$ cat config.mk
export PLATFORM = ihp-sg13g2
export DESIGN_NAME = uc_multicycle
export DESIGN_NICKNAME = d
export VERILOG_FILES = /design/src/rtl/uc_multicycle.sv
export SDC_FILE = /design/constraint.sdc
export NUM_CORES = 1
export LEC_CHECK = 0
export ABC_AREA = 1
export ABC_CLOCK_PERIOD_IN_PS = 810
export BUFFER_PORTS_ARGS = -buffer_cell sg13g2_buf_2
export CAP_MARGIN = 20
export CORE_AREA = 20 20 83 86
export DETAILED_ROUTE_END_ITERATION = 12
export DIE_AREA = 0 0 103 106
export GPL_ROUTABILITY_DRIVEN = 1
export GPL_TIMING_DRIVEN = 0
export RECOVER_POWER = 25
export SYNTH_ARGS = -nofsm -noshare
export SYNTH_HDL_FRONTEND = slang
export SYNTH_SLANG_ARGS = --single-unit
$ cat constraint.sdc
create_clock -name clk -period 0.81 [get_ports clk]
set_input_delay 0.081 -clock clk [delete_from_list [all_inputs] [get_ports clk]]
set_output_delay 0.081 -clock clk [all_outputs]
set_load 0.05 [all_outputs]
$ cat src/rtl/uc_multicycle.sv
// uc_multicycle: multicycle control unit for a small 16-bit datapath.
// Each instruction walks FETCH -> DECODE -> EXEC; a HALT opcode parks the
// FSM in HALT until reset. EXEC strobes come combinationally from the
// opcode latched on the edge that leaves DECODE.
module uc_multicycle (
  input  logic       clk,
  input  logic       reset,
  input  logic [5:0] Opcode,
  input  logic       zero,
  output logic       s_inc,
  output logic       s_inm,
  output logic       we,
  output logic       wez,
  output logic [2:0] ALUOp,
  output logic       pc_en,
  output logic       halted,
  output logic       illegal
);

  typedef enum logic [1:0] {
    FETCH  = 2'd0,
    DECODE = 2'd1,
    EXEC   = 2'd2,
    HALT   = 2'd3
  } state_t;

  state_t     state;
  state_t     state_next;
  logic [5:0] op;

  // Opcode classes, derived from the latched opcode only.
  logic is_alu;
  logic is_li;
  logic is_j;
  logic is_jz;
  logic is_jnz;
  logic is_halt;
  logic is_illegal;

  assign is_alu     = op[5];
  assign is_li      = (op[5:2] == 4'b0000);
  assign is_j       = (op == 6'b000100);
  assign is_jz      = (op == 6'b000101);
  assign is_jnz     = (op == 6'b000110);
  assign is_halt    = (op == 6'b000111);
  assign is_illegal = ~op[5] & (op[4:3] != 2'b00);

  // State register; reset drops straight to FETCH, aborting any EXEC strobes.
  // NOTE: sequential state uses non-blocking (<=) so every flop samples
  // pre-edge values; blocking here would create order-dependent races.
  always_ff @(posedge clk or posedge reset) begin
    if (reset) state <= FETCH;
    else       state <= state_next;
  end

  // Opcode latch, captured on the edge that leaves DECODE (memory data valid).
  always_ff @(posedge clk or posedge reset) begin
    if (reset)                op <= 6'b000000;
    else if (state == DECODE) op <= Opcode;
  end

  // Next-state and strobe decode.
  // NOTE: every output gets a default before the case so no path leaves a
  // signal unassigned, which would otherwise infer a latch.
  always_comb begin
    state_next = state;
    s_inc      = 1'b1;
    s_inm      = 1'b0;
    we         = 1'b0;
    wez        = 1'b0;
    ALUOp      = 3'b000;
    pc_en      = 1'b0;
    halted     = 1'b0;
    illegal    = 1'b0;

    unique case (state)
      FETCH: begin
        state_next = DECODE;
      end

      DECODE: begin
        state_next = EXEC;
      end

      EXEC: begin
        state_next = FETCH;
        pc_en      = 1'b1;
        if (is_alu) begin
          we    = 1'b1;
          wez   = 1'b1;
          ALUOp = op[4:2];
        end else if (is_li) begin
          we    = 1'b1;
          s_inm = 1'b1;
        end else if (is_j) begin
          s_inc = 1'b0;
        end else if (is_jz) begin
          s_inc = ~zero;
        end else if (is_jnz) begin
          s_inc = zero;
        end else if (is_halt) begin
          // The PC stays on the HALT instruction; no further fetches.
          pc_en      = 1'b0;
          state_next = HALT;
        end else if (is_illegal) begin
          // Undefined opcode: behave as a NOP and flag it for this cycle.
          illegal = 1'b1;
        end
      end

      HALT: begin
        halted = 1'b1;
      end

      default: begin
        state_next = FETCH;
      end
    endcase
  end

endmodule

Word level (Yosys, flattened, before mapping)

Cells that the tools add are included.

Add/sub/neg operators: 0
Multiply operators: 0
Div/mod/pow operators: 0
Order comparisons: 0
Eq/ne operators: 7
Shift operators: 0
Multiplexer cells: 38
Bitwise operators: 3
Reductions and logical operators: 4

Operators by type and width:

| operator                                            | count |
|---|---|
| two-way mux 1 bit                                   | 29 |
| equality test 6 x 3 -> 1 bit, second input constant | 4 |
| two-way mux 2 bit                                   | 6 |
| two-way mux 3 bit                                   | 2 |
| case mux 2 bit (3 select lines)                     | 1 |
| equality test 2 bit, second input constant          | 2 |
| zero test 4 bit                                     | 1 |
| nonzero test 3 bit                                  | 1 |
| equality test 2 x 1 -> 1 bit, second input constant | 1 |
| zero test 2 bit                                     | 1 |
| NOT 1 bit                                           | 2 |
| nonzero test 2 bit                                  | 1 |
| AND 1 bit                                           | 1 |

Register bits after elaboration: 8
Bits in latches: 0
Bits in writable memories: 0
Memory bits (read-only): 0
Output and inout port bits: 10
Memories: 0

Longest topological paths before layout

Depth after elaboration: 10
Depth in mapped cells: 5

Worst setup path before layout

Ideal clock, no wire load.

Kind: reg2out
Start point: reg state[1]
End point: out illegal
Arrival: 743 ps
Data required time: 729 ps
Slack: -14 ps
Stages on the path, launching flop included: 5
Path buffers: 0
Cells stage by stage: dfrbpq_1 -> inv_4 -> nor2_2 -> nand2_1 -> a21oi_1

Cells in the longest elaborated chain, start to end: 2

Ends and longest elaborated chain:

| element                  | line | RTL |
|---|---|---|
| start: declaration       | 27   | `state_t state;` |
| start signal: assignment | 53   | `else state <= state_next;` |
| equality test 2 bit      | 76   | `unique case (state)` |
| two-way mux 1 bit        | 76   |  |
| end: declaration         | 17   | `output logic illegal` |

Every way passes these cells.

Worst setup path in the final report

Start point: reg state[1]
End point: out ALUOp[1]

Cells in the longest elaborated chain, start to end: 2

Ends and longest elaborated chain:

| element             | line | RTL |
|---|---|---|
| equality test 2 bit | 76   |  |
| two-way mux 3 bit   | 76   |  |
| end: declaration    | 14   | `output logic [2:0] ALUOp,` |

Every way passes these cells.

==> flow_metrics.py <==
metrics = {
    "run_status": {
        "status": "finished with violations",
        "violations": "setup timing",
    },
    "synthesis": {
        "synth_comb_area_leader": "simple AND/OR/NAND/NOR gates",
        "syn_area_um2": 807,
        "synth_flop_cell": "dfrbpq_1",
        "synth_area_leader_cell": "dfrbpq_1",
        "synth_simple_gate_area_share_pct": 24.7,
        "ys_ff_latch": 8,
        "synth_top_cell_area_share_pct": 48.5,
        "synth_area_leaders": "dfrbpq_1 49%, a21oi_1 9.0%, nor2_1 9.0%, inv_1 6.7%, nand3_1 4.5%",
        "synth_nets": 65,
        "synth_mux_area_share_pct": 4.72,
        "synthXorXnorAreaFrac_pct": 0,
        "synthCells": 56,
        "syn_area_per_cell_um2": 14.4,
        "synth_compound_area_share_pct": 10.1,
        "synthTopCellsByCount": "10 x inv_1, 10 x nor2_1, 8 x a21oi_1, 8 x dfrbpq_1",
        "ys_seq_area_share_pct": 48.5,
        "yosys.cell_types.count": 15,
        "synth_warnings": 1,
    },
    "timing": {
        "clock.fmax_mhz": 1120,
        "finalSetupTns_ns": -0.505,
        "min_period_over_period_pct": 110,
        "drv_fanout": 0,
        "slew_headroom_pct": 91.9,
        "period_minus_slack_ns": 0.889,
        "fin_skew_ns": 0.00540,
        "final-hold-violation-count": 0,
        "drv_slew": 0,
        "fin_ws_ns": -0.0791,
        "worstMarginPinSlew_ns": 0.204,
        "setup_violations": 9,
        "rsz0062_at_grt": "true",
    },
    "critical_path": {
        "cp_common_cell": "nor2_2",
        "max_stage_delay_ns": 0.20,
        "start_kind": "flop",
        "crit_family": "simple AND/OR/NAND/NOR gates",
        "crit_path_top_delay_cell": "dfrbpq_2",
        "worst-endpoint-required_ns": 0.73,
        "end_kind": "output pin",
        "critPathKind": "reg -> out",
        "cp_cell_sequence": "inv_4 -> nor2_2 -> nand2_2 -> nor2_2 -> buf_8",
        "cp.arrival_ns": 0.81,
        "cp_max_fo": 5,
        "worst-path-buf-inv": 2,
    },
    "place": {
        "place_inst": 75,
        "place_congestion": 0.490,
        "placed_area_um2": 982,
        "port_buffers": 18,
        "place_ws_ns": -0.0467,
        "dpl.hpwl_um": 1390,
    },
    "clock_tree": {
        "cts-buffers-inserted": 3,
        "clk_latency_ns": 0.15,
        "htreeDepth": 1,
        "cts_buffer_depth": 2,
        "cts-hold-fix-buffers": 0,
        "cts_tree": "built",
        "cts-root-buf": "buf_2",
        "cts_sinks": 8,
        "clkTransAtPathRegs_ns": 0.05,
    },
    "floorplanning": {
        "rows": 16,
        "coreArea_mm2": 0.00377,
        "pin_count": 19,
        "dieArea_mm2": 0.0109,
        "die_h_um": 106,
        "nWellTaps": 0,
        "initial_core_util_pct": 21.4,
        "die_width_um": 103,
    },
    "grt": {
        "track_usage_pct": 2.29,
        "grt_max_degree": 9,
        "antenna_found_initial": 0,
        "grt.overflow.total": 0,
        "grt_pass1_wl_um": 2460,
        "grt_pass1_vias": 385,
    },
    "final_layout": {
        "fin_area_mm2": 0.00122,
        "nNetsFinal": 93,
        "drive_gt1_share_pct": 57.3,
        "antenna_cells": 0,
        "stdcell_count": 82,
        "syn_to_final_growth_pct": 51.2,
    },
    "power_and_ir_drop": {
        "power_density_mw_per_mm2": 1890,
        "ir_drop_mv": 16.5,
        "leakagePower_nw": 169,
    },
    "route": {
        "postRouteAntennaNets": 0,
        "wl_um": 1800,
        "metal2_length_um": 1080,
        "dr.pass1.iters": 4,
        "metal3WireLength_um": 675,
        "dr_total_vias": 416,
        "post_drt_wl_per_cell_um": 22.0,
        "metal4_length_um": 45,
        "via_per_inst": 5.07,
        "drtIter0Drc": 42,
        "drc_errors": 0,
    },
    "flow_run": {
        "maxCapViolations": 0,
    },
    "worst_hold_path": {
        "hold_path_class": "in -> reg",
    },
}
## repair_timing
| action | in CTS | in global routing |
|---|---|---|
| resized for setup | 19 | 16 |
| setup buffers | 1 | 3 |
| pin swaps | 3 | 6 |
| setup endpoints to repair | 14 | 9 |
| cloned | 0 | 0 |
## power breakdown
group | internal (mW) | switching (mW)
clock | 0.0729 | 0.0732
sequential | 0.818 | 0.102
combinational | 0.542 | 0.695
## worst min-delay path, cell delays in order
cell	delay, ns
buf_2	0.06
nor2_1	0.06
a21oi_1	0.03
## layout by cell type (no fill, tap or decap)
master / count
inv_2: 4
a21oi_2: 3
nand3_1: 4
nand2b_1: 2
nor2_2: 7
nor2_1: 5
mux2_2: 1
dfrbpq_2: 4
o21ai_1: 1
a21oi_1: 5
buf_8: 10
inv_4: 1
nand2_1: 2
nand2_2: 4
buf_2: 13
buf_1: 4
inv_1: 7
mux2_1: 1
dfrbpq_1: 4
## sequential cells by signal (all words and copies together) (netlist names)
register and flops:
state 2, op 6
## final cells by class
class	instances	area, um^2
repair buffers	23	332
clock buffers	3	27.2
multi-input cells	35	361
inverters	12	78.0
flip-flops and latches	8	399
fillers	257	2550
plain buffers	1	23.6
## through the flow
stage | hold slack (ns) | power, mW | utilization (%)
2_1_floorplan | 0.195 | 1.58 | -
3_3_place_gp | 0.259 | 1.80 | 25.8
3_5_place_dp | 0.258 | 1.83 | 26.0
4_1_cts | 0.0999 | 2.14 | 29.7
5_1_grt | 0.0949 | 2.43 | 32.4
6_report | 0.107 | 2.30 | 32.4
## metal layers
metal	GRT usage (%)	part of all wire (%)
Metal2	5.89	60
Metal3	3.62	37
Metal4	0	2.5
Metal5	0	0
## cells by family (layout without fill, tap and decap cells)
family          after synthesis  count (layout)
simple gates                 24              24
buf+inv                      13              39
compound gates                9               9
flops                         8               8
mux                           2               2
## worst paths after layout
kind	cells after the start	end	slack (ns)	from
hold / removal	3	op[4]$_DFFE_PP0P_	0.11	Opcode[4]
setup / recovery	5	ALUOp[1]	-0.08	state[1]$_DFFE_PP0P_
min in group asynchronous	2	op[4]$_DFFE_PP0P_	0.30	reset
setup reg to reg	5	op[0]$_DFFE_PP0P_	0.05	state[1]$_DFFE_PP0P_
hold reg to reg	1	state[1]$_DFFE_PP0P_	0.32	state[0]$_DFFE_PP0P_
max in group asynchronous	2	op[2]$_DFFE_PP0P_	0.48	reset
Note: power is estimated with default switching activity, not from simulation.
